This design was run with a modified .lib file in place of the original IHP SG13G2 PDK's. Gate delays, capacitances and power were changed (see the excerpt below), so these are not the results of the original IHP SG13G2. The PDK's .lef, .gds and wire RC files are unchanged.

`src/rtl/seq_alu.sv`:
```
// seq_alu: sequential ALU with valid/ready handshakes on both sides.
// Single-cycle ops (ADD..NOR) complete on the accepting edge and wait in HOLD
// until the consumer takes the result. MULTU/DIVU iterate WIDTH cycles in ITER.
// Build option: define SEQ_ALU_MULDIV_EN to include the iterative multiply /
// divide datapath; without it opcodes 12-13 complete in one cycle with zeros.
module seq_alu #(
   parameter int WIDTH = 32,
   parameter int SHW   = $clog2(WIDTH)
) (
   input  logic             clk,
   input  logic             rst_n,
   input  logic             in_valid,
   output logic             in_ready,
   input  logic [WIDTH-1:0] op_a,
   input  logic [WIDTH-1:0] op_b,
   input  logic [3:0]       alu_op,
   input  logic [SHW-1:0]   shamt,
   output logic             out_valid,
   input  logic             out_ready,
   output logic [WIDTH-1:0] result,
   output logic [WIDTH-1:0] result_hi,
   output logic             overflow,
   output logic             busy
);

   localparam logic [1:0] S_IDLE = 2'd0;
   localparam logic [1:0] S_HOLD = 2'd2;
`ifdef SEQ_ALU_MULDIV_EN
   localparam logic [1:0] S_ITER = 2'd1;
`endif

   localparam logic [3:0] OP_ADD  = 4'd0;
   localparam logic [3:0] OP_SUB  = 4'd1;
   localparam logic [3:0] OP_AND  = 4'd2;
   localparam logic [3:0] OP_OR   = 4'd3;
   localparam logic [3:0] OP_SLL  = 4'd4;
   localparam logic [3:0] OP_SRL  = 4'd5;
   localparam logic [3:0] OP_SRA  = 4'd6;
   localparam logic [3:0] OP_LUI  = 4'd7;
   localparam logic [3:0] OP_SLT  = 4'd8;
   localparam logic [3:0] OP_SLTU = 4'd9;
   localparam logic [3:0] OP_XOR  = 4'd10;
   localparam logic [3:0] OP_NOR  = 4'd11;
`ifdef SEQ_ALU_MULDIV_EN
   localparam logic [3:0] OP_MULU = 4'd12;
   localparam logic [3:0] OP_DIVU = 4'd13;
`endif

   logic [1:0]       state;
   logic             accept;
   logic             start_md;
   logic [WIDTH-1:0] alu_res;
   logic             alu_ovf;
   logic [WIDTH-1:0] sum;
   logic [WIDTH-1:0] diff;

   assign in_ready = (state == S_IDLE) || ((state == S_HOLD) && out_ready);
   assign accept   = in_valid && in_ready;

`ifdef SEQ_ALU_MULDIV_EN
   logic [WIDTH-1:0] md_hi;
   logic [WIDTH-1:0] md_lo;
   logic [WIDTH-1:0] md_opnd;
   logic             md_div;
   logic             md_dz;
   logic [SHW-1:0]   cnt;
   logic             md_last;
   logic [WIDTH:0]   mul_sum;
   logic [WIDTH:0]   div_r;
   logic [WIDTH:0]   div_d;
   logic [WIDTH-1:0] hi_nxt;
   logic [WIDTH-1:0] lo_nxt;

   assign start_md = (alu_op == OP_MULU) || (alu_op == OP_DIVU);
   assign busy     = (state == S_ITER);
   assign md_last  = (cnt == SHW'(WIDTH - 1));
`else
   assign start_md = 1'b0;
   assign busy     = 1'b0;
`endif

   // Single-cycle result and signed overflow from the live operands.
   always_comb begin
      sum     = op_a + op_b;
      diff    = op_a - op_b;
      alu_res = '0;
      alu_ovf = 1'b0;
      case (alu_op)
         OP_ADD: begin
            alu_res = sum;
            alu_ovf = (op_a[WIDTH-1] == op_b[WIDTH-1]) && (sum[WIDTH-1] != op_a[WIDTH-1]);
         end
         OP_SUB: begin
            alu_res = diff;
            alu_ovf = (op_a[WIDTH-1] != op_b[WIDTH-1]) && (diff[WIDTH-1] != op_a[WIDTH-1]);
         end
         OP_AND:  alu_res = op_a & op_b;
         OP_OR:   alu_res = op_a | op_b;
         OP_SLL:  alu_res = op_b << shamt;
         OP_SRL:  alu_res = op_b >> shamt;
         OP_SRA:  alu_res = WIDTH'($signed(op_b) >>> shamt);
         OP_LUI:  alu_res = op_b << (WIDTH / 2);
         OP_SLT:  alu_res = {{(WIDTH-1){1'b0}}, ($signed(op_a) < $signed(op_b))};
         OP_SLTU: alu_res = {{(WIDTH-1){1'b0}}, (op_a < op_b)};
         OP_XOR:  alu_res = op_a ^ op_b;
         OP_NOR:  alu_res = ~(op_a | op_b);
         default: begin
            alu_res = '0;
            alu_ovf = 1'b0;
         end
      endcase
   end

`ifdef SEQ_ALU_MULDIV_EN
   // One shift-add (multiply) or restoring-subtract (divide) step.
   // Multiply: {md_hi,md_lo} starts as {0,B} and shifts right with the carry.
   // Divide: md_hi is the partial remainder, md_lo shifts A out and quotient in.
   always_comb begin
      mul_sum = {1'b0, md_hi} + (md_lo[0] ? {1'b0, md_opnd} : '0);
      div_r   = {md_hi, md_lo[WIDTH-1]};
      div_d   = div_r - {1'b0, md_opnd};
      hi_nxt  = mul_sum[WIDTH:1];
      lo_nxt  = {mul_sum[0], md_lo[WIDTH-1:1]};
      if (md_div) begin
         if (!div_d[WIDTH]) begin
            hi_nxt = div_d[WIDTH-1:0];
            lo_nxt = {md_lo[WIDTH-2:0], 1'b1};
         end else begin
            hi_nxt = div_r[WIDTH-1:0];
            lo_nxt = {md_lo[WIDTH-2:0], 1'b0};
         end
      end
   end

   // Iterative datapath: load operands at acceptance, step once per ITER cycle.
   always_ff @(posedge clk or negedge rst_n) begin
      if (!rst_n) begin
         md_hi   <= '0;
         md_lo   <= '0;
         md_opnd <= '0;
         md_div  <= 1'b0;
         md_dz   <= 1'b0;
         cnt     <= '0;
      end else if (accept && start_md) begin
         md_div  <= (alu_op == OP_DIVU);
         md_dz   <= (op_b == '0);
         md_hi   <= '0;
         md_lo   <= (alu_op == OP_DIVU) ? op_a : op_b;
         md_opnd <= (alu_op == OP_DIVU) ? op_b : op_a;
         cnt     <= '0;
      end else if (state == S_ITER) begin
         md_hi <= hi_nxt;
         md_lo <= lo_nxt;
         cnt   <= cnt + 1'b1;
      end
   end
`endif

   // Control FSM and registered outputs.
   always_ff @(posedge clk or negedge rst_n) begin
      if (!rst_n) begin
         state     <= S_IDLE;
         out_valid <= 1'b0;
         result    <= '0;
         result_hi <= '0;
         overflow  <= 1'b0;
      end else begin
         case (state)
            S_IDLE, S_HOLD: begin
               if (accept) begin
                  if (start_md) begin
`ifdef SEQ_ALU_MULDIV_EN
                     state <= S_ITER;
`endif
                     out_valid <= 1'b0;
                     result    <= '0;
                     result_hi <= '0;
                     overflow  <= 1'b0;
                  end else begin
                     state     <= S_HOLD;
                     out_valid <= 1'b1;
                     result    <= alu_res;
                     result_hi <= '0;
                     overflow  <= alu_ovf;
                  end
               end else if ((state == S_HOLD) && out_ready) begin
                  state     <= S_IDLE;
                  out_valid <= 1'b0;
               end
            end
`ifdef SEQ_ALU_MULDIV_EN
            S_ITER: begin
               if (md_last) begin
                  state     <= S_HOLD;
                  out_valid <= 1'b1;
                  result    <= lo_nxt;
                  result_hi <= hi_nxt;
                  overflow  <= md_div && md_dz;
               end
            end
`endif
            default: begin
               state     <= S_IDLE;
               out_valid <= 1'b0;
            end
         endcase
      end
   end

endmodule
```
`config.mk`:
```
export PLATFORM = ihp-sg13g2
export DESIGN_NAME = seq_alu
export DESIGN_NICKNAME = d
export VERILOG_FILES = /design/src/rtl/seq_alu.sv
export SDC_FILE = /design/constraint.sdc
export NUM_CORES = 1
export LEC_CHECK = 0
export BUFFER_PORTS_ARGS = -buffer_cell sg13g2_buf_2
export CORE_MARGIN = 20
export CORE_UTILIZATION = 60
export DETAILED_ROUTE_END_ITERATION = 10
export LIB_FILES = /design/modified/sg13g2_stdcell_typ_1p20V_25C.lib
export MAX_ROUTING_LAYER = Metal4
export PLACE_DENSITY = 0.87
export RECOVER_POWER = 25
export SLEW_MARGIN = 20
export SYNTH_ARGS = -nofsm -noshare
export SYNTH_HDL_FRONTEND = slang
export SYNTH_SLANG_ARGS = --single-unit
```
`constraint.sdc`:
```
create_clock -name clk -period 6.4 [get_ports clk]
set_clock_uncertainty 0.05 [all_clocks]
set_input_delay 1.6 -clock clk [delete_from_list [all_inputs] [get_ports clk]]
set_output_delay 1.6 -clock clk [all_outputs]
set_load 0.05 [all_outputs]
```
`ihp-sg13g2_excerpts/config.mk`:
```
# From ihp-sg13g2/config.mk (excerpt)
# A value set with ?= is a default, which the design's own settings replace.
export DONT_USE_CELLS += \
sg13g2_lgcp_1 \
sg13g2_sighold \
sg13g2_slgcp_1 \
sg13g2_dfrbp_2
export IO_PLACER_V ?= Metal2
export IO_PLACER_H ?= Metal3
export CORE_MARGIN ?= 17.5
export PLACE_DENSITY ?= 0.65
export MIN_ROUTING_LAYER    ?= Metal2
export MAX_ROUTING_LAYER    ?= Metal5
```
`ihp-sg13g2_excerpts/tech.lef`:
```
# From ihp-sg13g2/lef/sg13g2_tech.lef (excerpt)
LAYER Metal1
  TYPE ROUTING ;
  DIRECTION HORIZONTAL ;
  PITCH 0.42 ;
  WIDTH 0.16 ;
END Metal1
LAYER Metal2
  TYPE ROUTING ;
  DIRECTION VERTICAL ;
  PITCH 0.48 ;
  WIDTH 0.20 ;
END Metal2
LAYER Metal3
  TYPE ROUTING ;
  DIRECTION HORIZONTAL ;
  PITCH 0.42 ;
  WIDTH 0.20 ;
END Metal3
LAYER Metal4
  TYPE ROUTING ;
  DIRECTION VERTICAL ;
  PITCH 0.48 ;
  WIDTH 0.20 ;
END Metal4
LAYER Metal5
  TYPE ROUTING ;
  DIRECTION HORIZONTAL ;
  PITCH 0.42 ;
  WIDTH 0.20 ;
END Metal5
# From ihp-sg13g2/lef/sg13g2_stdcell.lef (excerpt)
SITE CoreSite
  CLASS CORE ;
  SIZE 0.48 BY 3.78 ;
END CoreSite
```
`ihp-sg13g2_excerpts/setRC.tcl`:
```
# From ihp-sg13g2/setRC.tcl (excerpt)
# kohm/um and pF/um, for estimates until the routed wires are extracted.
set_layer_rc -layer Metal2 -resistance 2.53519E-03 -capacitance 1.69121E-04
set_layer_rc -layer Metal3 -resistance 1.54329E-03 -capacitance 1.82832E-04
set_layer_rc -layer Metal4 -resistance 6.31424E-04 -capacitance 1.66454E-04
set_layer_rc -layer Metal5 -resistance 6.84051E-04 -capacitance 8.57431E-05
set_wire_rc -signal -resistance 2.07259E-03 -capacitance 1.73072E-04
set_wire_rc -clock -resistance 2.48603E-03 -capacitance 1.44812E-04
```
`ihp-sg13g2_excerpts/modified/cells.lib`:
```
/* modified .lib (not the original values) */
/* Excerpt of the modified library that the flow read. Cells: for some kinds of gate, the type with
   the most instances after synthesis (run 1). Some cells of the worst setup path after synthesis
   (run 1) are included. Delay tables are given for some arcs of that path, cut to the rows and
   columns near its slews and loads. Where several tables fit an arc's edges, the slowest sets its
   delay; tables that set no delay on this path are left out. Further tables are examples, with
   their first few index points only. Other cells, attributes and tables are omitted. */
/* /design/modified/sg13g2_stdcell_typ_1p20V_25C.lib (modified) */
library (sg13g2_stdcell_typ_1p20V_25C) {
  delay_model : table_lookup;
  capacitive_load_unit (1,pf);
  leakage_power_unit : "1pW";
  time_unit : "1ns";
  voltage_unit : "1V";
  input_threshold_pct_fall : 50;
  input_threshold_pct_rise : 50;
  nom_voltage : 1.2;
  output_threshold_pct_fall : 50;
  output_threshold_pct_rise : 50;
  slew_lower_threshold_pct_fall : 20;
  slew_lower_threshold_pct_rise : 20;
  slew_upper_threshold_pct_fall : 80;
  slew_upper_threshold_pct_rise : 80;
  power_lut_template (POWER_7x7ds1) {
    variable_1 : input_transition_time;
    variable_2 : total_output_net_capacitance;
  }
  lu_table_template (TIMING_DELAY_7x7ds1) {
    variable_1 : input_net_transition;
    variable_2 : total_output_net_capacitance;
  }
  power_lut_template (passive_POWER_7x1ds1) {
    variable_1 : input_transition_time;
  }
  cell (sg13g2_a21oi_1) {
    area : 9.072;
    cell_leakage_power : 147.675;
    pin (Y) {
      direction : "output";
      function : "!((A1*A2)+B1)";
    }
    pin (A1) {
      direction : "input";
      capacitance : 0.00325503;
    }
    pin (A2) {
      direction : "input";
      capacitance : 0.00329345;
    }
    pin (B1) {
      direction : "input";
      capacitance : 0.00310855;
    }
  }
  cell (sg13g2_a221oi_1) {
    area : 14.5152;
    pin (Y) {
      direction : "output";
      function : "!((A1*A2)+(B1*B2)+C1)";
      timing () {
        related_pin : "A2";
        timing_sense : negative_unate;
        timing_type : combinational;
        when : "(A1 * B1 * !B2 * !C1)";
        cell_rise (TIMING_DELAY_7x7ds1) {
          index_1 ("0.0966, 0.174, 0.3294");
          index_2 ("0.001, 0.0234");
          values ( \
            "0.238221, 0.559685", \
            "0.27112, 0.597155", \
            "0.320363, 0.664862" \
          );
        }
      }
    }
    pin (A1) {
      direction : "input";
      capacitance : 0.00320387;
    }
    pin (A2) {
      direction : "input";
      capacitance : 0.00324267;
    }
    pin (B1) {
      direction : "input";
      capacitance : 0.00315849;
    }
    pin (B2) {
      direction : "input";
      capacitance : 0.00326224;
    }
    pin (C1) {
      direction : "input";
      capacitance : 0.00308437;
    }
  }
  cell (sg13g2_and2_1) {
    area : 9.072;
    cell_leakage_power : 155.499;
    pin (X) {
      direction : "output";
      function : "(A*B)";
      timing () {
        related_pin : "A";
        timing_sense : positive_unate;
        timing_type : combinational;
        cell_rise (TIMING_DELAY_7x7ds1) {
          index_1 ("0.0186, 0.0966, 0.174");
          index_2 ("0.001, 0.0234");
          values ( \
            "0.0755791, 0.153993", \
            "0.112275, 0.191799", \
            "0.136357, 0.216822" \
          );
        }
      }
    }
    pin (A) {
      direction : "input";
      capacitance : 0.00233916;
    }
    pin (B) {
      direction : "input";
      capacitance : 0.00233323;
    }
  }
  cell (sg13g2_buf_1) {
    area : 7.2576;
    cell_leakage_power : 111.42;
    pin (X) {
      direction : "output";
      function : "A";
    }
    pin (A) {
      direction : "input";
      capacitance : 0.00210495;
    }
  }
  cell (sg13g2_buf_8) {
    area : 23.5872;
    pin (X) {
      direction : "output";
      function : "A";
      timing () {
        related_pin : "A";
        timing_sense : positive_unate;
        timing_type : combinational;
        cell_fall (TIMING_DELAY_7x7ds1) {
          index_1 ("0.0186, 0.0966");
          index_2 ("0.001, 0.1872");
          values ( \
            "0.0586279, 0.119583", \
            "0.0931841, 0.155264" \
          );
        }
      }
    }
    pin (A) {
      direction : "input";
      capacitance : 0.00796618;
    }
  }
  cell (sg13g2_dfrbpq_1) {
    area : 48.9888;
    cell_leakage_power : 449.254;
    pin (Q) {
      direction : "output";
      function : "IQ";
      timing () {
        related_pin : "CLK";
        timing_sense : non_unate;
        timing_type : rising_edge;
        cell_rise (TIMING_DELAY_7x7ds1) {
          index_1 ("0.0186, 0.0966, 0.174");
          index_2 ("0.001, 0.0234");
          values ( \
            "0.165691, 0.234849", \
            "0.205516, 0.275284", \
            "0.232725, 0.302365" \
          );
        }
      }
    }
    pin (CLK) {
      direction : "input";
      capacitance : 0.00276968;
      internal_power () {
        rise_power (passive_POWER_7x1ds1) {
          index_1 ("0.0186, 0.0966");
          values ( \
            "0.0102735, 0.00991427" \
          );
        }
      }
    }
    pin (D) {
      direction : "input";
      capacitance : 0.00141962;
    }
    pin (RESET_B) {
      direction : "input";
      capacitance : 0.00508666;
    }
    ff (IQ,IQN) {
      clear : "RESET_B'";
      clocked_on : "CLK";
      next_state : "D";
    }
  }
  cell (sg13g2_inv_1) {
    area : 5.4432;
    cell_leakage_power : 38.432;
    pin (Y) {
      direction : "output";
      function : "!(A)";
      timing () {
        related_pin : "A";
        timing_sense : negative_unate;
        timing_type : combinational;
        cell_rise (TIMING_DELAY_7x7ds1) {
          index_1 ("0.0186, 0.0966, 0.174");
          index_2 ("0.001, 0.0234, 0.039");
          values ( \
            "0.0300245, 0.123949, 0.18708", \
            "0.0581568, 0.185973, 0.251619", \
            "0.0722106, 0.235104, 0.308406" \
          );
        }
      }
    }
    pin (A) {
      direction : "input";
      capacitance : 0.00252336;
    }
  }
  cell (sg13g2_mux2_1) {
    area : 18.144;
    cell_leakage_power : 234.022;
    pin (X) {
      direction : "output";
      function : "(!S*A0)+(S*A1)";
      timing () {
        related_pin : "S";
        timing_sense : negative_unate;
        timing_type : combinational;
        when : "(A0 * !A1)";
        cell_fall (TIMING_DELAY_7x7ds1) {
          index_1 ("0.0186, 0.0966");
          index_2 ("0.001, 0.0234, 0.039");
          values ( \
            "0.177417, 0.261996, 0.308238", \
            "0.22015, 0.304636, 0.351035" \
          );
        }
      }
      internal_power () {
        related_pin : "S";
        rise_power (POWER_7x7ds1) {
          index_1 ("0.0186, 0.0966, 0.174");
          index_2 ("0.001, 0.0234, 0.039");
          values ( \
            "0.0111644, 0.0116326, 0.0116664", \
            "0.0110521, 0.0114965, 0.0115683", \
            "0.0110137, 0.011371, 0.0114468" \
          );
        }
      }
    }
    pin (A0) {
      direction : "input";
      capacitance : 0.00283616;
    }
    pin (A1) {
      direction : "input";
      capacitance : 0.0029423;
    }
    pin (S) {
      direction : "input";
      capacitance : 0.00515132;
    }
  }
  cell (sg13g2_nand2_1) {
    area : 7.2576;
    cell_leakage_power : 70.6837;
    pin (Y) {
      direction : "output";
      function : "!(A*B)";
    }
    pin (A) {
      direction : "input";
      capacitance : 0.00317452;
    }
    pin (B) {
      direction : "input";
      capacitance : 0.00327593;
    }
  }
  cell (sg13g2_nand2b_2) {
    area : 14.5152;
    pin (Y) {
      direction : "output";
      function : "!(!A_N*B)";
      timing () {
        related_pin : "A_N";
        timing_sense : positive_unate;
        timing_type : combinational;
        cell_fall (TIMING_DELAY_7x7ds1) {
          index_1 ("0.0186, 0.0966");
          index_2 ("0.001, 0.0468");
          values ( \
            "0.117899, 0.263526", \
            "0.171342, 0.317283" \
          );
        }
      }
    }
    pin (A_N) {
      direction : "input";
      capacitance : 0.00241965;
    }
    pin (B) {
      direction : "input";
      capacitance : 0.00617723;
    }
  }
  cell (sg13g2_nor2_1) {
    area : 7.2576;
    cell_leakage_power : 58.8757;
    pin (Y) {
      direction : "output";
      function : "!(A+B)";
      timing () {
        related_pin : "A";
        timing_sense : negative_unate;
        timing_type : combinational;
        cell_rise (TIMING_DELAY_7x7ds1) {
          index_1 ("0.0186, 0.0966");
          index_2 ("0.001, 0.0234");
          values ( \
            "0.0457232, 0.18848", \
            "0.0715156, 0.222404" \
          );
        }
      }
      internal_power () {
        related_pin : "B";
        rise_power (POWER_7x7ds1) {
          index_1 ("0.0186, 0.0966");
          index_2 ("0.001, 0.0234, 0.039");
          values ( \
            "0.0013741, 0.00163111, 0.00163265", \
            "0.00132278, 0.0014753, 0.00149715" \
          );
        }
      }
    }
    pin (A) {
      direction : "input";
      capacitance : 0.00231092;
    }
    pin (B) {
      direction : "input";
      capacitance : 0.00221849;
    }
  }
  cell (sg13g2_o21ai_1) {
    area : 9.072;
    cell_leakage_power : 160.833;
    pin (Y) {
      direction : "output";
      function : "!((A1+A2)*B1)";
      timing () {
        related_pin : "A1";
        timing_sense : negative_unate;
        timing_type : combinational;
        cell_fall (TIMING_DELAY_7x7ds1) {
          index_1 ("0.174, 0.3294, 0.6408");
          index_2 ("0.001, 0.0234");
          values ( \
            "0.105167, 0.241369", \
            "0.13042, 0.297822", \
            "0.160983, 0.384296" \
          );
        }
      }
      timing () {
        related_pin : "B1";
        timing_sense : negative_unate;
        timing_type : combinational;
        when : "(!A1 * A2)";
        cell_fall (TIMING_DELAY_7x7ds1) {
          index_1 ("0.0186, 0.0966");
          index_2 ("0.001, 0.0234");
          values ( \
            "0.035723, 0.146743", \
            "0.0600429, 0.192939" \
          );
        }
      }
    }
    pin (A1) {
      direction : "input";
      capacitance : 0.00343898;
    }
    pin (A2) {
      direction : "input";
      capacitance : 0.00340741;
    }
    pin (B1) {
      direction : "input";
      capacitance : 0.00327382;
    }
  }
  cell (sg13g2_or2_1) {
    area : 9.072;
    cell_leakage_power : 85.0223;
    pin (X) {
      direction : "output";
      function : "(A+B)";
    }
    pin (A) {
      direction : "input";
      capacitance : 0.00214781;
    }
    pin (B) {
      direction : "input";
      capacitance : 0.00199849;
    }
  }
  cell (sg13g2_or3_2) {
    area : 14.5152;
    pin (X) {
      direction : "output";
      function : "(A+B+C)";
      timing () {
        related_pin : "A";
        timing_sense : positive_unate;
        timing_type : combinational;
        cell_rise (TIMING_DELAY_7x7ds1) {
          index_1 ("0.174, 0.3294");
          index_2 ("0.001, 0.0468");
          values ( \
            "0.245359, 0.370642", \
            "0.321381, 0.454242" \
          );
        }
      }
    }
    pin (A) {
      direction : "input";
      capacitance : 0.00224955;
    }
    pin (B) {
      direction : "input";
      capacitance : 0.00219374;
    }
    pin (C) {
      direction : "input";
      capacitance : 0.00208514;
    }
  }
  cell (sg13g2_tielo) {
    area : 7.2576;
    cell_leakage_power : 37.6012;
    pin (L_LO) {
      direction : "output";
      function : "0";
    }
  }
  cell (sg13g2_xnor2_1) {
    area : 14.5152;
    cell_leakage_power : 151.918;
    pin (Y) {
      direction : "output";
      function : "!(A^B)";
      timing () {
        related_pin : "A";
        timing_sense : non_unate;
        timing_type : combinational;
        cell_rise (TIMING_DELAY_7x7ds1) {
          index_1 ("0.0186, 0.0966");
          index_2 ("0.001, 0.0234, 0.039");
          values ( \
            "0.0658193, 0.225562, 0.33438", \
            "0.0991447, 0.264485, 0.373744" \
          );
        }
      }
    }
    pin (A) {
      direction : "input";
      capacitance : 0.00545314;
    }
    pin (B) {
      direction : "input";
      capacitance : 0.00493566;
    }
  }
}
```
(results with the modified .lib)
Cells and area after synthesis (run 1), for the excerpt's cell types
Cells by type: nor2_1 (number 231, total area 1676.5 um^2); buf_1 (number 205, total area 1487.8 um^2); o21ai_1 (number 171, total area 1551.3 um^2); a21oi_1 (number 153, total area 1388.0 um^2); nand2_1 (number 144, total area 1045.1 um^2); mux2_1 (number 110, total area 1995.8 um^2); inv_1 (number 84, total area 457.2 um^2); xnor2_1 (number 49, total area 711.2 um^2); a221oi_1 (number 46, total area 667.7 um^2); dfrbpq_1 (number 34, total area 1665.6 um^2); and2_1 (number 30, total area 272.2 um^2); or2_1 (number 11, total area 99.8 um^2); buf_8 (number 5, total area 117.9 um^2); nand2b_2 (number 2, total area 29.0 um^2); or3_2 (number 1, total area 14.5 um^2); tielo (number 1, total area 7.3 um^2); types not in the excerpt (21) (number 328, total area 3593.9 um^2); all cells (number 1605, total area 16781.0 um^2).

Slew, load and delay along the worst setup path after synthesis (run 1)
Ideal clock, no wire load.

Kind: input to register. Arrival at the input port: 1.6000 ns.

Arcs: buf_8 (arc A->X, transitions fall->fall, input transition 0.0000 ns, output load 0.0260 pF, arc delay 0.0585 ns); nand2b_2 (arc A_N->Y, transitions fall->fall, input transition 0.0230 ns, output load 0.0084 pF, arc delay 0.1445 ns); a221oi_1 (arc B2->Y, transitions fall->rise, input transition 0.0576 ns, output load 0.0044 pF, arc delay 0.2443 ns); or4_1 (arc C->X, transitions rise->rise, input transition 0.2023 ns, output load 0.0034 pF, arc delay 0.2348 ns); o21ai_1 (arc B1->Y, transitions rise->fall, input transition 0.0520 ns, output load 0.0033 pF, arc delay 0.0585 ns); buf_4 (arc A->X, transitions fall->fall, input transition 0.0599 ns, output load 0.0112 pF, arc delay 0.0831 ns); o21ai_1 (arc A1->Y, transitions fall->rise, input transition 0.0234 ns, output load 0.0096 pF, arc delay 0.1510 ns); a221oi_1 (arc A1->Y, transitions rise->fall, input transition 0.1720 ns, output load 0.0024 pF, arc delay 0.1897 ns); buf_2 (arc A->X, transitions fall->fall, input transition 0.1442 ns, output load 0.0146 pF, arc delay 0.1218 ns); a221oi_1 (arc B2->Y, transitions fall->rise, input transition 0.0368 ns, output load 0.0094 pF, arc delay 0.3019 ns); o21ai_1 (arc A1->Y, transitions rise->fall, input transition 0.2971 ns, output load 0.0095 pF, arc delay 0.1864 ns); a221oi_1 (arc A2->Y, transitions fall->rise, input transition 0.1254 ns, output load 0.0045 pF, arc delay 0.3012 ns); or3_2 (arc A->X, transitions rise->rise, input transition 0.2057 ns, output load 0.0098 pF, arc delay 0.2853 ns); a21oi_2 (arc A2->Y, transitions rise->fall, input transition 0.0686 ns, output load 0.0052 pF, arc delay 0.1090 ns); nand3b_1 (arc A_N->Y, transitions fall->fall, input transition 0.0690 ns, output load 0.0147 pF, arc delay 0.2529 ns); nand2_2 (arc A->Y, transitions fall->rise, input transition 0.2090 ns, output load 0.0088 pF, arc delay 0.1001 ns); mux2_1 (arc S->X, transitions rise->fall, input transition 0.0845 ns, output load 0.0032 pF, arc delay 0.2219 ns); o21ai_1 (arc A2->Y, transitions fall->rise, input transition 0.0503 ns, output load 0.0014 pF, arc delay 0.0859 ns).

Arrival time: 4.7307 ns. Required time: 6.2117 ns. Path slack: 1.4810 ns.

(results with the modified .lib)
==> results of run 1 <==
==> flip-flops by register name (all words and copies together), names as in the netlist <==
signal	cells
out_valid	1
overflow	1
result	32
==> report_power, final <==
part           internal [mW]  switching (mW)  total, mW
Clock                  0.127          0.0701      0.198
Sequential             0.302          0.0109      0.313
Combinational          0.211           0.375      0.586
Total                  0.641           0.456       1.10
==> metal layers <==
| metal | track usage | wire (um) | up-vias |
|---|---|---|---|
| Metal1 | - | - | 5592 |
| Metal2 | 0.369 | 21400 | 5454 |
| Metal3 | 0.233 | 22100 | 1099 |
| Metal4 | 0.0158 | 6600 | 0 |
| Metal5 | - | 0 | - |
==> final cells by class <==
cell class,count,area [um2],area share
clock buffer,9,212,0.0121
inverter,85,464,0.0265
sequential,34,1670,0.0949
timing repair buffer,260,2070,0.118
clock inverter,6,32.7,0.00186
multi-input combinational,1259,12900,0.733
tie,33,240,0.0136
==> critical path, delay by kind of cell <==
kind,cells,cell delay [ns]
AOI/OAI and AO/OA,9,2.71
buffers and inverters,2,0.20
muxes,1,0.23
and+or+nand+nor,5,1.05
==> final timing paths <==
kind,end,start,depth (start not counted)
worst max-delay path,result[31],op_b[1],17
min in group asynchronous,result[17],rst_n,1
worst min register to register,result[24],result[24],2
max in group asynchronous,result[25],rst_n,4
worst min-delay path,result[24],result[24],2
worst max register to register,result[23],out_valid,9
==> synth_stat cells (30+ instances only) <==
library cell | instances | area (um2)
nor2_1 | 231 | 1680
buf_1 | 205 | 1490
o21ai_1 | 171 | 1550
a21oi_1 | 153 | 1390
nand2_1 | 144 | 1050
mux2_1 | 110 | 2000
inv_1 | 84 | 457
a22oi_1 | 58 | 629
xnor2_1 | 49 | 711
a221oi_1 | 46 | 668
nand3_1 | 41 | 372
nor3_1 | 37 | 336
dfrbpq_1 | 34 | 1670
nand2b_1 | 34 | 308
and2_1 | 30 | 272
==> stage by stage <==
step	power (mW)	instances	util	hold slack [ns]
6_report	1.10	1686	0.647	0.304
5_1_grt	1.15	1686	0.647	0.333
4_1_cts	1.08	1686	0.647	0.309
3_5_place_dp	0.885	1671	0.638	0.301
3_3_place_gp	0.868	1671	0.638	0.295
2_1_floorplan	0.747	1637	-	0.452
==> logic make-up (layout without fill, tap and decap cells) <==
logic type                Yosys count  after routing  share of synthesized area
and+or+nand+nor                   611            611                      0.299
AOI/OAI and AO/OA                 457            457                      0.275
buffers and inverters             311            360                      0.133
other                               1             33                   0.000432
xor gates and xnor gates           78             78                     0.0675
DFF                                34             34                     0.0993
muxes                             113            113                      0.126
==> summary.md, run 1 <==
| Metric | Value |
|---|---|
| CP most frequent cell | `o21ai_1` |
| Drt drc | `0` |
| Average wire per standard cell | `slightly below 30 um` |
| CP Cell Sequence | `buf_2 > buf_1 > a22oi_1 > nor3_1 > o21ai_1 > a21o_1 > o21ai_1 > a221oi_1 > a21oi_1 > a221oi_1 > nor4_1 > nor4_1 > nand2_1 > mux2_1 > o21ai_1 > and2_1 > a22oi_1` |
| DP HPWL | `around 42 mm` |
| Post-route ant nets | `0` |
| Initial antenna violation count | `0` |
| Most common cell after layout, fill and taps aside | `nor2_1` |
| H-tree depth | `3` |
| Crit end category | `register` |
| Post-synthesis register bit count | `34` |
| Worst setup path class | `primary input to register` |
| Final Setup Violations | `0` |
| CTS tree | `done` |
| # IOs | `145` |
| Post-route minimum period | `just under 6 ns` |
| Maximum buffer depth of the clock tree | `2` |
| First-pass GRT wire length | `74.8 mm` |
| Postcts setup bufs | `0` |
| Overflow after GRT | `0` |
| Worst-margin pin slew | `0.643 ns` |
| Post-CTS Resized | `0` |
| Routed vias/inst | `7.20` |
| PortBufs | `111` |
| Slew headroom | `0.744` |
| Crit-path max cell delay | `around 0.65 ns` |
| Number of diodes | `0` |
| P per Cell Area | `between 60 and 70 nW/um2` |
| Max-cap violations | `0` |
| Clock latency on the worst-skew pair | `0.15 ns` |
| Area Growth Syn to Fin | `4.59%` |
| Worst Setup Start Kind | `primary input` |
| FF-to-FF setup slack | `between 3 and 4 ns` |
| Register clock-pin slew on the reported worst setup and hold paths | `around 0.03 ns` |
| CORE AREA | `approximately 27000 um2` |
| Maximum clock frequency | `between 0.15 and 0.2 GHz` |
| Initial cell density of the core | `0.618` |
| HP Class | `register to register` |
| Mapped Cells | `around 1.6k` |
| # rows | `43` |
| DR iter-0 viols | `between 1k and 1.5k` |
| GRT Util Overall | `0.208` |
| Syn Area/Cell | `between 10 and 15 um2` |
| Synthesized cell area | `between 15000 and 20000 um2` |
| Cts hold-fix bufs | `0` |
| Finished Cell Area | `17600 um2` |
| Share of cells above drive strength 1 | `0.0700` |
| Top_reg_cell synth | `dfrbpq_1` |
| Synth warn | `1` |
| Max-fanout violation count | `0` |
| Tap Count | `0` |
| Register area share after synthesis | `0.0993` |
| Setup WS post-layout | `0.557 ns` |
| Peak supply drop | `between 2 and 2.5 mV` |
| Die ar. | `~43000 um2` |
| Slew Limit Fails | `0` |
| Initial DRT Pass Iterations | `5` |
| RSZ-0062 raised after global routing | `no` |
| Period Utilization, post-route | `0.913` |
| Crit path DAT | `between 5 and 6 ns` |
| Root Buffer Master | `buf_8` |
| Die Wd | `207 um` |
| Dpl cell area | `around 17000 um2` |
| Hold Vio Cnt, Final | `0` |
| Sum Neg Setup Slack | `0 ns` |
| Filler cells | `1551` |
| TritonCTS Buffers | `9` |
| Number of global-route vias before repair | `between 10k and 15k` |
| Synth unique cells | `37` |
| Die height | `just over 200 um` |
| Pre-CTS WS | `between 0.5 and 0.6 ns` |
| Worst Path Required | `6.35 ns` |
| P_leak | `approximately 500 nW` |
| Slowest cell on crit path | `a221oi_1` |
| NumNets Final | `between 1.5k and 2k` |
| Run status | `complete, no violations` |
| Drt total wl | `50.1 mm` |
| Commonest non-fill, non-tap cells in the layout | `nor2_1, o21ai_1, buf_1` |
| RD Place Congestion | `~0.76` |
| Max FO, Critical Path | `8` |
| Largest net degree at the start of global routing | `9` |
| Via Count | `about 12k` |
| Clk sinks | `34` |
Power figures use the tool's default switching activity.
==> run 2, diff against run 1 <==
--- a/config.mk
+++ b/config.mk
@@ -5,13 +5,13 @@
 export SDC_FILE = /design/constraint.sdc
 export NUM_CORES = 1
 export LEC_CHECK = 0
-export BUFFER_PORTS_ARGS = -buffer_cell sg13g2_buf_2
+export BUFFER_PORTS_ARGS = -buffer_cell sg13g2_buf_4
 export CORE_MARGIN = 20
-export CORE_UTILIZATION = 60
+export CORE_UTILIZATION = 57
 export DETAILED_ROUTE_END_ITERATION = 10
 export LIB_FILES = /design/modified/sg13g2_stdcell_typ_1p20V_25C.lib
 export MAX_ROUTING_LAYER = Metal4
-export PLACE_DENSITY = 0.87
+export PLACE_DENSITY = 0.84
 export RECOVER_POWER = 25
 export SLEW_MARGIN = 20
 export SYNTH_ARGS = -nofsm -noshare
(results with the modified .lib)
==> run 2 against run 1 <==
  * Critical path depth unchanged
  * Non-clock buffer count down 1
  * Flip-flop and latch count unchanged
  * Routed wire length up 0.11%
  * Register-to-register slack better by 0.09 ns
  * Global-route usage down 0.89 points
  * Setup slack worse by 0.086 ns
  * Count of clock-buffer cells in the layout unchanged
  * Final cell count about the same
  * Fmax down 1.4%
  * Largest cell class unchanged
==> summary.md, run 2 (synthesis gave the netlist of run 1 again) <==
| Metric | Value |
|---|---|
| DP HPWL | `approximately 43 mm` |
| NumNets Final | `between 1.5k and 2k` |
| Register clock-pin slew on the reported worst setup and hold paths | `around 0.03 ns` |
| Routed vias/inst | `~7.1` |
| Postcts setup bufs | `0` |
| Placed cells | `about 1.7k` |
| Die Wd | `between 200 and 250 um` |
| HP Class | `register to register` |
| Slew headroom | `0.668` |
| Clock latency on the worst-skew pair | `0.16 ns` |
| Clk sinks | `34` |
| First-pass GRT wire length | `around 75 mm` |
| Worst Path Required | `around 6.4 ns` |
| Period Utilization, post-route | `0.926` |
| Die ar. | `between 40000 and 50000 um2` |
| Initial cell density of the core | `0.589` |
| Share of cells above drive strength 1 | `0.0671` |
| Slew Limit Fails | `0` |
| Commonest non-fill, non-tap cells in the layout | `nor2_1, o21ai_1, buf_1` |
| Average wire per standard cell | `just under 30 um` |
| Worst setup path class | `primary input to register` |
| Reg power frac | `0.280` |
| H-tree depth | `3` |
| Max FO, Critical Path | `8` |
| Biggest register | `result` |
| Post-route ant nets | `0` |
| Post-CTS Resized | `0` |
| DR WL Metal3 | `22.9 mm` |
| RSZ-0062 raised after global routing | `no` |
| RD Place Congestion | `~0.8` |
| Switching Share | `0.409` |
| Dpl cell area | `between 15000 and 20000 um2` |
| Worst-margin pin slew | `between 0.8 and 0.9 ns` |
| CTS tree | `done` |
| Most common cell after layout, fill and taps aside | `nor2_1` |
| Via Count | `between 10k and 15k` |
| Max FFs per register | `32` |
| WL Metal4 | `5.80 mm` |
| Max-fanout violation count | `0` |
| Sum Neg Setup Slack | `0 ns` |
| Max-cap violations | `0` |
| GRT Util Overall | `0.200` |
| Root Buffer Master | `buf_8` |
| PortBufs | `between 100 and 150` |
| Hold Vio Cnt, Final | `0` |
| Die height | `212 um` |
| Largest net degree at the start of global routing | `9` |
| DR iter-0 viols | `around 1.3k` |
| Number of global-route vias before repair | `between 10k and 15k` |
| Post-route minimum period | `about 5.9 ns` |
| Peak supply drop | `between 2 and 2.5 mV` |
| Maximum buffer depth of the clock tree | `2` |
| Number of diodes | `0` |
| Drt total wl | `50.1 mm` |
| Area Growth Syn to Fin | `7.59%` |
| Max Used Layer | `Metal4` |
| Initial antenna violation count | `0` |
| # rows | `44` |
| Internal power | `between 0.6 and 0.7 mW` |
| Run status | `complete, no violations` |
| Crit end category | `register` |
| Drt drc | `0` |
| Initial DRT Pass Iterations | `6` |
| Largest registers | `result x32, out_valid x1, overflow x1` |
| Final Instance Count excl. Fillers | `roughly 1.7k` |
| Cts hold-fix bufs | `0` |
| Clock share of power | `0.179` |
| # IOs | `around 150` |
| P_leak | `between 500 and 600 nW` |
| Overflow after GRT | `0` |
| Worst Setup Start Kind | `primary input` |
| Maximum clock frequency | `0.169 GHz` |
| Comb power frac | `0.541` |
| CORE AREA | `28500 um2` |
| Tot Pwr | `roughly 1.1 mW` |
| Crit path DAT | `between 5 and 6 ns` |
| Sw Pwr | `0.458 mW` |
| TritonCTS Buffers | `9` |
| Finished Cell Area | `between 15000 and 20000 um2` |
| Wl on Metal2 | `21.4 mm` |
| Tap Count | `0` |
| Final Setup Violations | `0` |
| P per Cell Area | `approximately 62 nW/um2` |
==> run 2: cell types whose count changed in the layout (fill, tap and decap cells not counted), sizes merged <==
cell         change
buf              -2
dlygate4sd2      +1
==> run 2: final cells by class <==
class	count	area (um2)
Clock buffer	9	212
Clock inverter	6	32.7
Fill cell	1640	10400
Inverter	85	464
Timing Repair Buffer	259	2570
Sequential cell	34	1670
Tie cell	33	240
Multi-Input combinational cell	1259	12900
==> run 2: path summary, 6_finish.rpt <==
path,from,endpoint,slack [ns],cells past startpoint
max,op_b[1],overflow,0.47,17
min in group asynchronous,rst_n,result[30],1.67,1
min reg2reg,result[15],result[15],0.31,2
max in group asynchronous,rst_n,result[2],3.88,4
max reg2reg,out_valid,result[23],4.03,9
min,result[15],result[15],0.31,2
==> run 2: power by group through the flow <==
stage          clock, mW  combinational, mW  sequential (mW)
3_3_place_gp           0              0.588            0.316
5_1_grt            0.211              0.647            0.316
3_5_place_dp           0              0.601            0.316
4_1_cts            0.203              0.603            0.315
2_1_floorplan          0              0.375            0.372
6_report           0.201              0.606            0.314
==> run 2: metal layers <==
metal / track usage / vias to the layer above
Metal5: - / -
Metal4: 0.00940 / 0
Metal3: 0.232 / 920
Metal1: - / 5601
Metal2: 0.347 / 5474
==> run 2: critical path: stages <==
cell      delay (ns)
buf_4           0.06
buf_1           0.13
a22oi_1         0.20
nor3_1          0.12
o21ai_1         0.13
a21o_1          0.28
o21ai_1         0.29
a221oi_1        0.70
a21oi_1         0.44
a221oi_1        0.56
nor4_1          0.17
nor4_1          0.32
a21oi_1         0.21
a21oi_1         0.21
mux2_1          0.26
a22oi_1         0.14
o21ai_1         0.07
==> run 2: stage by stage <==
stage | utilization | setup slack [ns] | hold WS, ns
floorplan | - | 1.48 | 0.452
global placement | 0.629 | 0.768 | 0.302
detailed placement | 0.629 | 0.541 | 0.308
CTS | 0.638 | 0.710 | 0.316
global route | 0.634 | 0.299 | 0.332
finish | 0.634 | 0.471 | 0.306
==> run 3, diff against run 2 <==
--- a/config.mk
+++ b/config.mk
@@ -7,11 +7,11 @@
 export LEC_CHECK = 0
 export BUFFER_PORTS_ARGS = -buffer_cell sg13g2_buf_4
 export CORE_MARGIN = 20
-export CORE_UTILIZATION = 57
+export CORE_UTILIZATION = 45
 export DETAILED_ROUTE_END_ITERATION = 10
 export LIB_FILES = /design/modified/sg13g2_stdcell_typ_1p20V_25C.lib
 export MAX_ROUTING_LAYER = Metal4
-export PLACE_DENSITY = 0.84
+export PLACE_DENSITY = 0.69
 export RECOVER_POWER = 25
 export SLEW_MARGIN = 20
 export SYNTH_ARGS = -nofsm -noshare
(results with the modified .lib)
==> run 3 against run 2 <==
  * First-iteration DRC count decreased by 17%
  * Largest cell class unchanged
  * Power increased by 1.4%
  * Final cell count increased by 0.18%
==> summary.md, run 3 (synthesis gave the netlist of run 1 again) <==
| Metric | Value |
|---|---|
| Initial cell density of the core | `0.460` |
| Run status | `complete, no violations` |
| Clk sinks | `34` |
| Hold Vio Cnt, Final | `0` |
| Root Buffer Master | `buf_8` |
| Number of global-route vias before repair | `11.0k` |
| Worst Setup Start Kind | `primary input` |
| First-pass GRT wire length | `between 70 and 80 mm` |
| Clock latency on the worst-skew pair | `between 0.15 and 0.2 ns` |
| Largest net degree at the start of global routing | `9` |
| RSZ-0062 raised after global routing | `no` |
| Drt drc | `0` |
| GRT Util Overall | `0.171` |
| Maximum buffer depth of the clock tree | `2` |
| Slew headroom | `0.678` |
| PortBufs | `between 100 and 150` |
| Drt total wl | `~53 mm` |
| Max FO, Critical Path | `6` |
| P_leak | `roughly 870 nW` |
| Most common cell after layout, fill and taps aside | `nor2_1` |
| Post-route ant nets | `0` |
| FF-to-FF setup slack | `4.04 ns` |
| Tot Pwr | `~1.1 mW` |
| Slowest cell on crit path | `a221oi_1` |
| Comb power frac | `0.544` |
| Footprint of the multi-input gates | `12900 um2` |
| DR iter-0 viols | `~1.1k` |
| Largest registers | `result x32, out_valid x1, overflow x1` |
| Crit path buf inv count | `2` |
| Cell family with most CP delay | `compound AO/OA/AOI/OAI gates` |
| Biggest register | `result` |
| DP HPWL | `between 40 and 50 mm` |
| Pre-CTS WS | `0.578 ns` |
| # IOs | `145` |
| Postcts setup bufs | `0` |
| TritonCTS Buffers | `9` |
| Max FFs per register | `32` |
| Number of diodes | `0` |
| Initial DRT Pass Iterations | `7` |
| HP Class | `register to register` |
| Filler cells | `about 2.3k` |
| Average wire per standard cell | `a little over 30 um` |
| Register clock-pin slew on the reported worst setup and hold paths | `roughly 0.030 ns` |
| Worst setup path class | `primary input to register` |
| Post-CTS Resized | `0` |
| CORE AREA | `about 36000 um2` |
| RD Place Congestion | `0.720` |
| Setup WS post-layout | `about 0.76 ns` |
| Die Wd | `roughly 230 um` |
| Area Growth Syn to Fin | `8.37%` |
| Maximum clock frequency | `approximately 0.18 GHz` |
| # rows | `50` |
| CP Cell Sequence | `buf_4 > buf_1 > a22oi_1 > nor3_1 > o21ai_1 > a21o_1 > o21ai_1 > a221oi_1 > a21oi_1 > a221oi_1 > nor4_1 > nor4_1 > a21oi_1 > a21oi_1 > mux2_1 > a22oi_1 > o21ai_1` |
| Wl on Metal2 | `approximately 23 mm` |
| Overflow after GRT | `0` |
| Routed vias/inst | `approximately 6.9` |
| H-tree depth | `3` |
| Worst-margin pin slew | `just over 0.8 ns` |
| Period Utilization, post-route | `0.882` |
| Peak supply drop | `1.53 mV` |
| Switching Share | `0.405` |
| Crit end category | `register` |
| Crit path DAT | `~5.6 ns` |
| DR WL Metal3 | `about 24 mm` |
| Max-fanout violation count | `0` |
| Register area | `1670 um2` |
| Tap Count | `0` |
| Final Setup Violations | `0` |
| Crit-path max cell delay | `between 0.6 and 0.7 ns` |
| Die ar. | `approximately 54000 um2` |
| Clock share of power | `0.179` |
| Reg power frac | `0.277` |
| Share of cells above drive strength 1 | `0.0758` |
| Die height | `between 200 and 250 um` |
| Commonest non-fill, non-tap cells in the layout | `nor2_1, o21ai_1, a21oi_1` |
| Internal power | `0.674 mW` |
| Via Count | `approximately 12k` |
| Cts hold-fix bufs | `0` |
| Sum Neg Setup Slack | `0 ns` |
| Initial antenna violation count | `0` |
| P per Cell Area | `roughly 62 nW/um2` |
| WL Metal4 | `between 5 and 6 mm` |
| Post-route minimum period | `between 5 and 6 ns` |
| Worst Path Required | `about 6.4 ns` |
| Sw Pwr | `0.460 mW` |
| Max-cap violations | `0` |
| CTS tree | `done` |
| Slew Limit Fails | `0` |
| NumNets Final | `around 1.8k` |
run 3: cell types whose count changed in the layout (fill, tap and decap cells not counted):
cell,before,now
buf_1,164,152
buf_4,94,109
run 3: final timing paths:
check | depth (start not counted) | to | startpoint
max | 17 | overflow | op_a[1]
min | 2 | result[10] | result[10]
max reg2reg | 9 | result[23] | out_valid
min reg2reg | 2 | result[10] | result[10]
max in group asynchronous | 3 | result[18] | rst_n
min in group asynchronous | 1 | result[26] | rst_n
run 3: power groups by stage:
stage | registers, mW | clock network [mW] | logic (mW)
2_1_floorplan | 0.372 | 0 | 0.375
3_5_place_dp | 0.318 | 0 | 0.605
4_1_cts | 0.316 | 0.205 | 0.607
6_report | 0.315 | 0.203 | 0.618
5_1_grt | 0.318 | 0.214 | 0.664
3_3_place_gp | 0.317 | 0 | 0.599
run 3: worst reg2reg max path, stage delays in order (launching register included):
cell and delay (ns):
dfrbpq_1 0.18, nand2b_1 0.13, and2_1 0.26, o21ai_1 0.36, a221oi_1 0.27, nand2b_1 0.19
a221oi_1 0.23, o21ai_1 0.21, a221oi_1 0.23, a21oi_1 0.10
run 3: metrics by stage:
stage          utilization  cell area (um2)  hold WS, ns  instances
2_1_floorplan            -            17000        0.452       1637
3_3_place_gp         0.492            17900        0.302       1673
3_5_place_dp         0.492            17900        0.304       1673
4_1_cts              0.499            18200        0.314       1688
5_1_grt              0.499            18200        0.344       1688
6_report             0.499            18200        0.309       1688
run 3: metal layers:
metal | vias to the layer above | part of all wire | track usage
Metal1 | 5600 | - | -
Metal2 | 5369 | 0.44 | 0.289
Metal3 | 727 | 0.46 | 0.204
Metal4 | 0 | 0.10 | 0.00988
Metal5 | - | 0 | -
run 3: area by class of cell:
type                       instances  area share
sequential                        34      0.0916
timing repair buffer             262       0.148
clock inverter                     6     0.00180
multi-input combinational       1259       0.708
clock buffer                       9      0.0117
tie                               33      0.0132
inverter                          85      0.0255
